<file path="src/rtl/wb_sequencer.sv">
// wb_sequencer: writeback-stage sequencer driving an 8-bit register-file write port.
//
// Accepts one writeback request (source select + destination) when idle. It selects the source
// and issues registered register-file writes:
//   sel 0, 5..15 : ALU result,  one write
//   sel 1        : data memory, one write after MEM_LAT cycles of read latency
//   sel 2        : LUT pair,    LSW to dest, then MSW to dest+1 (mod 2^AW)
//   sel 3        : LUT MSW,     one write
//   sel 4        : immediate,   one write
//
// Ports:
//   clk, rst_n                 clock, asynchronous active-low reset
//   wb_valid / wb_ready        request handshake (ready only while idle)
//   wb_sel, wb_dest            source select, destination register
//   alu_in, lut_lsw_in,
//   lut_msw_in, imm_in         sources sampled at accept
//   mem_in                     sampled MEM_LAT cycles after accept
//   rf_we, rf_waddr, rf_wdata  registered register-file write port
//
// Optional feature, macro WB_FWD_EN: adds fwd_valid/fwd_addr/fwd_data, which copy the write
// port for decode-stage bypass, and fwd_pending, which is high while a write is still in flight.
//
// state    | meaning
// ---------+------------------------------------------------------------
// IDLE     | ready for a request; single-cycle sources are written from here
// MEM_WAIT | waiting out data-memory latency; writes mem_in when cnt hits 0
// PAIR_HI  | second half of a LUT pair load; writes captured MSW to dest+1

module wb_sequencer #(
   parameter int DW      = 8,
   parameter int AW      = 3,
   parameter int MEM_LAT = 1
) (
   input  logic          clk,
   input  logic          rst_n,
   input  logic          wb_valid,
   output logic          wb_ready,
   input  logic [3:0]    wb_sel,
   input  logic [AW-1:0] wb_dest,
   input  logic [DW-1:0] alu_in,
   input  logic [DW-1:0] mem_in,
   input  logic [DW-1:0] lut_lsw_in,
   input  logic [DW-1:0] lut_msw_in,
   input  logic [DW-1:0] imm_in,
   output logic          rf_we,
   output logic [AW-1:0] rf_waddr,
   output logic [DW-1:0] rf_wdata
`ifdef WB_FWD_EN
   ,
   output logic          fwd_valid,
   output logic [AW-1:0] fwd_addr,
   output logic [DW-1:0] fwd_data,
   output logic          fwd_pending
`endif
);

   typedef enum logic [1:0] {IDLE, MEM_WAIT, PAIR_HI} state_t;

   localparam logic [2:0] CNT_LOAD = 3'(MEM_LAT - 1);

   state_t        state, state_nxt;
   logic [2:0]    cnt, cnt_nxt;
   logic [AW-1:0] dest_hold, dest_hold_nxt;
   logic [DW-1:0] msw_hold, msw_hold_nxt;
   logic          we_nxt;
   logic [AW-1:0] waddr_nxt;
   logic [DW-1:0] wdata_nxt;

   assign wb_ready = (state == IDLE);

   always_comb begin
      state_nxt     = state;
      cnt_nxt       = cnt;
      dest_hold_nxt = dest_hold;
      msw_hold_nxt  = msw_hold;
      we_nxt        = 1'b0;
      waddr_nxt     = rf_waddr;
      wdata_nxt     = rf_wdata;
      case (state)
         IDLE: begin
            if (wb_valid) begin
               case (wb_sel)
                  4'd1: begin
                     state_nxt     = MEM_WAIT;
                     cnt_nxt       = CNT_LOAD;
                     dest_hold_nxt = wb_dest;
                  end
                  4'd2: begin
                     we_nxt        = 1'b1;
                     waddr_nxt     = wb_dest;
                     wdata_nxt     = lut_lsw_in;
                     msw_hold_nxt  = lut_msw_in;
                     // High half lands in the next register up, wrapping at the top.
                     dest_hold_nxt = wb_dest + AW'(1);
                     state_nxt     = PAIR_HI;
                  end
                  4'd3: begin
                     we_nxt    = 1'b1;
                     waddr_nxt = wb_dest;
                     wdata_nxt = lut_msw_in;
                  end
                  4'd4: begin
                     we_nxt    = 1'b1;
                     waddr_nxt = wb_dest;
                     wdata_nxt = imm_in;
                  end
                  default: begin
                     we_nxt    = 1'b1;
                     waddr_nxt = wb_dest;
                     wdata_nxt = alu_in;
                  end
               endcase
            end
         end
         MEM_WAIT: begin
            if (cnt == 3'd0) begin
               we_nxt    = 1'b1;
               waddr_nxt = dest_hold;
               wdata_nxt = mem_in;
               state_nxt = IDLE;
            end else begin
               cnt_nxt = cnt - 3'd1;
            end
         end
         PAIR_HI: begin
            we_nxt    = 1'b1;
            waddr_nxt = dest_hold;
            wdata_nxt = msw_hold;
            state_nxt = IDLE;
         end
         default: state_nxt = IDLE;
      endcase
   end

   always_ff @(posedge clk or negedge rst_n) begin
      if (!rst_n) begin
         state     <= IDLE;
         cnt       <= '0;
         dest_hold <= '0;
         msw_hold  <= '0;
         rf_we     <= 1'b0;
         rf_waddr  <= '0;
         rf_wdata  <= '0;
      end else begin
         state     <= state_nxt;
         cnt       <= cnt_nxt;
         dest_hold <= dest_hold_nxt;
         msw_hold  <= msw_hold_nxt;
         rf_we     <= we_nxt;
         rf_waddr  <= waddr_nxt;
         rf_wdata  <= wdata_nxt;
      end
   end

`ifdef WB_FWD_EN
   assign fwd_valid   = rf_we;
   assign fwd_addr    = rf_waddr;
   assign fwd_data    = rf_wdata;
   assign fwd_pending = (state != IDLE);
`endif

endmodule

</file>
<file path="config.mk">
export PLATFORM = ihp-sg13g2
export DESIGN_NAME = wb_sequencer
export DESIGN_NICKNAME = d
export VERILOG_FILES = /design/src/rtl/wb_sequencer.sv
export SDC_FILE = /design/constraint.sdc
export NUM_CORES = 1
export LEC_CHECK = 0
export ABC_AREA = 1
export BUFFER_PORTS_ARGS = -buffer_cell sg13g2_buf_2
export CAP_MARGIN = 20
export CORE_MARGIN = 24
export CORE_UTILIZATION = 45
export DETAILED_ROUTE_END_ITERATION = 8
export GPL_ROUTABILITY_DRIVEN = 0
export GPL_TIMING_DRIVEN = 0
export PLACE_DENSITY_LB_ADDON = 0.3
export SETUP_SLACK_MARGIN = 0.05
export SLEW_MARGIN = 15
export SYNTH_ARGS = -nofsm -noshare
export SYNTH_HDL_FRONTEND = slang
export SYNTH_SLANG_ARGS = --single-unit
export TNS_END_PERCENT = 10
</file>
<file path="constraint.sdc">
create_clock -name clk -period 1.3 [get_ports clk]
set_clock_uncertainty 0.2 [all_clocks]
set_input_delay 0.13 -clock clk [delete_from_list [all_inputs] [get_ports clk]]
set_output_delay 0.13 -clock clk [all_outputs]
set_load 0.02 [all_outputs]
</file>
==> metrics.md, run 1 <==
| Metric | Value |
|---|---|
| #FFs+latches synth | `28` |
| Total global-route track usage | `6.41%` |
| # IOs | `63` |
| Worst path required time | `1180 ps` |
| Register area share after synthesis | `45.9%` |
| Fmax | `817 MHz` |
| Drt first pass iters | `4` |
| CTS Buf Count | `5` |
| First-pass GRT wire length | `11.6 mm` |
| Die area | `16800 um^2` |
| Final setup viols | `0` |
| # port buffers | `62` |
| Antenna-violating nets left | `0` |
| Number of standard cells in the layout, taps in and fillers out | `325` |
| Critical path type | `reg -> reg` |
| Reg-to-reg startpoint | `state[1]` |
| CTS sink count | `28` |
| Clock network fraction of total power | `15.8%` |
| Final nets | `377` |
| Pins over their fanout limit | `0` |
| Status | `completed` |
| Share of layout cells above drive strength 1 | `33.5%` |
| CTS tree | `built` |
| Internal | `0.00162 W` |
| # diodes | `0` |
| Worst slack at placement | `-347 ps` |
| Logic pwr share | `17.6%` |
| Initial antenna violation count | `0` |
| Fin crit period | `1220 ps` |
| Initial Util | `48.7%` |
| Yosys top cell by area | `dfrbpq_1` |
| Slew HR | `90.9%` |
| Fill count | `310` |
| Max-cap violations | `0` |
| Routed vias | `1750` |
| Buf+Inv Stages, Crit Path | `5` |
| RSZ-0062 raised after global routing | `yes` |
| Sw frac | `19.5%` |
| Delay-heaviest family, CP | `buffers and inverters` |
| Number of H-tree levels | `2` |
| Sw Pwr | `0.000395 W` |
| Largest net degree at the start of global routing | `9` |
| Worst skew pair latency | `200 ps` |
| Top_reg_cell synth | `dfrbpq_1` |
| Routed len/inst | `24.1 um` |
| Root Buffer | `buf_4` |
| HP Start | `wb_dest[2]` |
| Final period utilization | `94.2%` |
| Crit. End Element | `flip-flop` |
| Top cell by count, worst path | `buf_1` |
| Crit-path cells | `inv_4 > nand2_2 > inv_2 > buf_8 > buf_1 > buf_1 > a22oi_1 > nor2b_1 > a21oi_1` |
| Remaining Overflow, GRT | `0` |
| Worst Setup Start Kind | `flip-flop` |
| Sequential power share | `66.7%` |
| Synth Warn # | `1` |
| Placed Cells incl. Taps | `292` |
| Max stage delay on crit path | `210 ps` |
| Cell Pwr Density | `487 nW/um^2` |
| Hold Crit Class | `in -> reg` |
| Total power | `0.00202 W` |
| Clk pin slew, worst setup/hold paths | `50 ps` |
| Drt total wl | `7.84 mm` |
| Die X | `129 um` |
| Synth top area share | `45.9%` |
| Initial drt markers | `133` |
| Placeable core area | `6130 um^2` |
| CP startpoint | `state[1]` |
| Vias in the first global route | `1764` |
| Via/cell ratio | `5.38` |
| Tap Count | `0` |
| Distinct cell type count after synthesis | `23` |
| Layout area overhead | `38.9%` |
| DRC Markers | `0` |
| Mapped cell area | `2990 um^2` |
| FP Rows | `20` |
| Mapped Cells | `216` |
| Leakage power | `155 nW` |
| CP max stage cell | `dfrbpq_2` |
| Final worst-path setup slack | `75.4 ps` |
| Synth top cells by count | `30 x nand2_1, 30 x nand3_1, 28 x dfrbpq_1` |
| Peak fanout along the critical path | `5` |
| Ranking of synthesized cells by area | `dfrbpq_1 46%, nand3_1 9.1%, nand2_1 7.3%` |
| Pins Over Slew Limit | `0` |
| Max clock buf depth | `2` |
| Post-DP HPWL | `6.34 mm` |
| Arr. time, crit path | `1100 ps` |
| Die H | `129 um` |
| Syn Nets | `266` |
| VDD IR max | `3.69 mV` |
| Post-synthesis area per instance | `13.8 um^2` |
| Slew of the pin with the lowest slew margin | `228 ps` |
| Final Hold Viols | `0` |
==> layout make-up <==
type                       count  area, um^2  area share, %
timing repair buffer         104        1050           25.4
sequential                    28        1380           33.1
buffer                         5        70.8           1.71
inverter                      25         151           3.63
clock buffer                   5        72.6           1.75
multi-input combinational    158        1430           34.4
==> power by group through the flow <==
stage	Sequential, W	Combinational [W]	Clock, W
after floorplan	0.00138	0.000136	0
after detailed placement	0.00136	0.000315	0
after global routing	0.00135	0.000394	0.000355
final	0.00135	0.000355	0.000318
after global placement	0.00136	0.000301	0
after CTS	0.00135	0.000341	0.000327
==> per-stage QoR <==
stage / util, % / setup TNS, ps / hold slack [ps] / cell area, um^2
after floorplan: - / 0 / 27.0 / 2990
after global placement: 57.9 / 0 / 77.4 / 3550
after global routing: 67.7 / 0 / 27.0 / 4150
after detailed placement: 59.5 / -5420 / 79.1 / 3650
after CTS: 64.4 / 0 / 7.93 / 3950
final: 67.7 / 0 / 26.7 / 4150
==> metal layers <==
metal	global-route usage [%]	up-vias	wire length, um
Metal1	-	956	-
Metal2	15.7	748	4080
Metal3	10.4	43	3540
Metal4	0.199	3	199
Metal5	0	-	16
==> timing repair <==
action | CTS | global route
hold endpoints to repair | 10 | 0
hold buffers | 9 | 0
pin swaps | 2 | 9
resized for setup | 16 | 14
setup buffers | 3 | 16
setup endpoints to repair | 22 | 20
==> worst paths after layout <==
kind                            cells past startpoint            to  slack [ps]
worst max-delay path                                9   rf_wdata[6]          80
worst min-delay path                                4  dest_hold[2]          30
worst max register to register                      9   rf_wdata[6]          80
worst min register to register                      2   rf_waddr[0]          90
max in group asynchronous                           3   msw_hold[1]         480
min in group asynchronous                           2        cnt[1]         130
==> worst register-to-register path, stage delays in order (launching register included) <==
cell	delay, ps
dfrbpq_2	210
inv_4	40
nand2_2	40
inv_2	50
buf_8	80
buf_1	110
buf_1	90
a22oi_1	110
nor2b_1	130
a21oi_1	70
==> registers in the layout (all words and copies together), names as in the netlist <==
| signal | count |
|---|---|
| rf_we | 1 |
| rf_wdata | 8 |
| cnt | 3 |
| rf_waddr | 3 |
| state | 2 |
| dest_hold | 3 |
| msw_hold | 8 |
==> cells by family (layout without fill, tap and decap cells) <==
logic type      count (synthesis)  count (layout)  synth area share, %
simple gates                  118             118                 33.8
buf+inv                        30             139                 7.35
compound gates                 39              39                 12.4
flops                          28              28                 45.9
xor+xnor                        1               1                0.486
==> cells in the final DEF, fill, tap and decap left out, types with 3 or more instances in the layout <==
| cell | n |
|---|---|
| buf_8 | 3 |
| nand2_2 | 8 |
| dlygate4sd3_1 | 9 |
| nand2_1 | 28 |
| buf_4 | 11 |
| nor2b_1 | 12 |
| a21oi_1 | 10 |
| a21oi_2 | 3 |
| o21ai_1 | 17 |
| nand3_1 | 30 |
| nor3_1 | 8 |
| a22oi_1 | 8 |
| nor2_1 | 20 |
| nor2_2 | 6 |
| inv_1 | 21 |
| nor2b_2 | 4 |
| dfrbpq_1 | 26 |
| buf_2 | 67 |
| buf_1 | 23 |
Power figures use the tool's default switching activity.
==> run 2: changes to the inputs <==
Settings changed: CORE_UTILIZATION 45 to 30, CTS_BUF_LIST from default to sg13g2_buf_16, PLACE_DENSITY from default to 0.61, PLACE_DENSITY_LB_ADDON 0.3 to default.
==> run 2 against run 1 <==
Via count shrank 0.34%. First-iteration DRC count decreased by 50%. Largest cell class unchanged. Core utilization is 22 points lower. Maximum frequency increased by 1.3%. Clock power rose to 2.5 times the previous value. Worst setup slack better by 16 ps. Worst hold slack lost 22 ps. Sequential power about the same. Critical path type is now in -> reg.
==> metrics.md, run 2 (synthesis gave the netlist of run 1 again) <==
| Metric | Value |
|---|---|
| VDD IR max | `6.03 mV` |
| Number of H-tree levels | `2` |
| Remaining Overflow, GRT | `0` |
| FP Rows | `25` |
| Most common cell after layout, fill and taps aside | `buf_2` |
| Slew HR | `90.6%` |
| Worst slack at placement | `-339 ps` |
| Placed Cells incl. Taps | `292` |
| Leakage power | `349 nW` |
| Cell Pwr Density | `584 nW/um^2` |
| # IOs | `63` |
| Largest net degree at the start of global routing | `9` |
| Arr. time, crit path | `1010 ps` |
| Post-DP HPWL | `6.54 mm` |
| Setup TNS | `0 ps` |
| Layout area overhead | `43.5%` |
| Drt total wl | `8.11 mm` |
| Pins Over Slew Limit | `0` |
| Routed vias | `1744` |
| Crit-path cells | `buf_2 > inv_2 > nand3_1 > buf_4 > buf_8 > nor2_2 > buf_1 > nand2_2 > buf_8 > buf_16 > buf_16 > o21ai_1` |
| Routed len/inst | `25.4 um` |
| Final Hold Viols | `0` |
| First-pass GRT wire length | `11.5 mm` |
| Metal2 wire length | `3.94 mm` |
| Final period utilization | `93.0%` |
| Peak fanout along the critical path | `8` |
| Die H | `148 um` |
| Hold Crit Class | `in -> reg` |
| CTS Buf Count | `5` |
| Pins over their fanout limit | `0` |
| Routed Metal4 length | `116 um` |
| Max clock buf depth | `2` |
| Tap Count | `0` |
| Delay-heaviest family, CP | `buffers and inverters` |
| Critical path type | `in -> reg` |
| Max-cap violations | `0` |
| # port buffers | `62` |
| Most frequent cells in the layout | `65 x buf_2, 30 x nand3_1, 29 x nand2_1` |
| Final worst-path setup slack | `91.0 ps` |
| Number of standard cells in the layout, taps in and fillers out | `319` |
| Slew of the pin with the lowest slew margin | `235 ps` |
| Fin crit period | `1210 ps` |
| Worst Setup Start Kind | `input pin` |
| RSZ-0062 raised after global routing | `yes` |
| Largest registers | `msw_hold x8, rf_wdata x8` |
| Share of layout cells above drive strength 1 | `33.5%` |
| Max stage delay on crit path | `100 ps` |
| Fmax | `827 MHz` |
| Die area | `21800 um^2` |
| Vias in the first global route | `1832` |
| Antenna-violating nets left | `0` |
| Die X | `148 um` |
| Drt first pass iters | `4` |
| CP max stage cell | `buf_8` |
| Final nets | `371` |
| Total power | `0.00250 W` |
| Initial antenna violation count | `0` |
| Crit. End Element | `flip-flop` |
| Via/cell ratio | `5.47` |
| Clk pin slew, worst setup/hold paths | `20 ps` |
| # diodes | `0` |
| Worst skew pair latency | `130 ps` |
| CTS tree | `built` |
| Initial Util | `31.8%` |
| DR WL Metal3 | `4.06 mm` |
| Total global-route track usage | `4.84%` |
| Placeable core area | `9390 um^2` |
| WHS | `4.82 ps` |
| Initial drt markers | `66` |
| DRC Markers | `0` |
| CTS sink count | `28` |
| Worst path required time | `1110 ps` |
| Final setup viols | `0` |
| Root Buffer | `buf_16` |
| Status | `completed` |
| Buf+Inv Stages, Crit Path | `8` |
==> run 2: final timing paths <==
check,start,end,slack [ps],cells after the start
setup reg to reg,state[1],rf_wdata[3],90,11
hold reg to reg,rf_waddr[2],rf_waddr[2],80,2
min in group asynchronous,rst_n,rf_waddr[0],180,2
hold / removal,lut_msw_in[1],msw_hold[1],5,3
setup / recovery,wb_sel[3],msw_hold[7],90,12
max in group asynchronous,rst_n,msw_hold[6],370,3
==> run 2: worst register-to-register path, stage delays in order (launching register included) <==
cell and delay (ps):
dfrbpq_2 200, inv_4 30, nand2_2 40, inv_4 40, buf_8 80, nor2_2 90
nand2_2 70, nand2_2 70, buf_8 90, buf_8 80, nor2b_2 30, a21oi_1 70
==> run 2: where the power goes <==
group	switching, W	internal [W]	total [W]
Combinational	0.000181	0.000166	0.000347
Clock	0.000241	0.000560	0.000801
Sequential	0.0000365	0.00132	0.00135
==> run 2: final cells by class <==
class                           count  area (um^2)
Fill cell                         596         5100
Multi-Input combinational cell    158         1420
Buffer                              5          102
Inverter                           25          160
Timing Repair Buffer               98         1010
Sequential cell                    28         1380
Clock buffer                        5          227
==> run 2: routing by layer <==
metal | vias to the layer above | track usage (%) | part of all wire (%)
Metal3 | 19 | 8.93 | 50
Metal4 | 0 | 0 | 1.4
Metal5 | - | 0 | 0
Metal2 | 779 | 10.6 | 49
Metal1 | 946 | - | -
==> run 2: repair_timing <==
item                                    4_1_cts  5_1_grt
gates resized for setup                      16       21
setup buffers                                 5       14
pin swaps                                     2        9
endpoints found under the hold margin         4        0
cloned                                        0        0
endpoints found under the setup margin       23       18
hold buffers                                  4        0
==> run 2: metrics by stage <==
step | utilization [%] | cell area (um^2)
floorplan | - | 2990
global placement | 37.8 | 3550
detailed placement | 38.9 | 3650
CTS | 43.0 | 4040
global route | 45.6 | 4290
finish | 45.6 | 4290
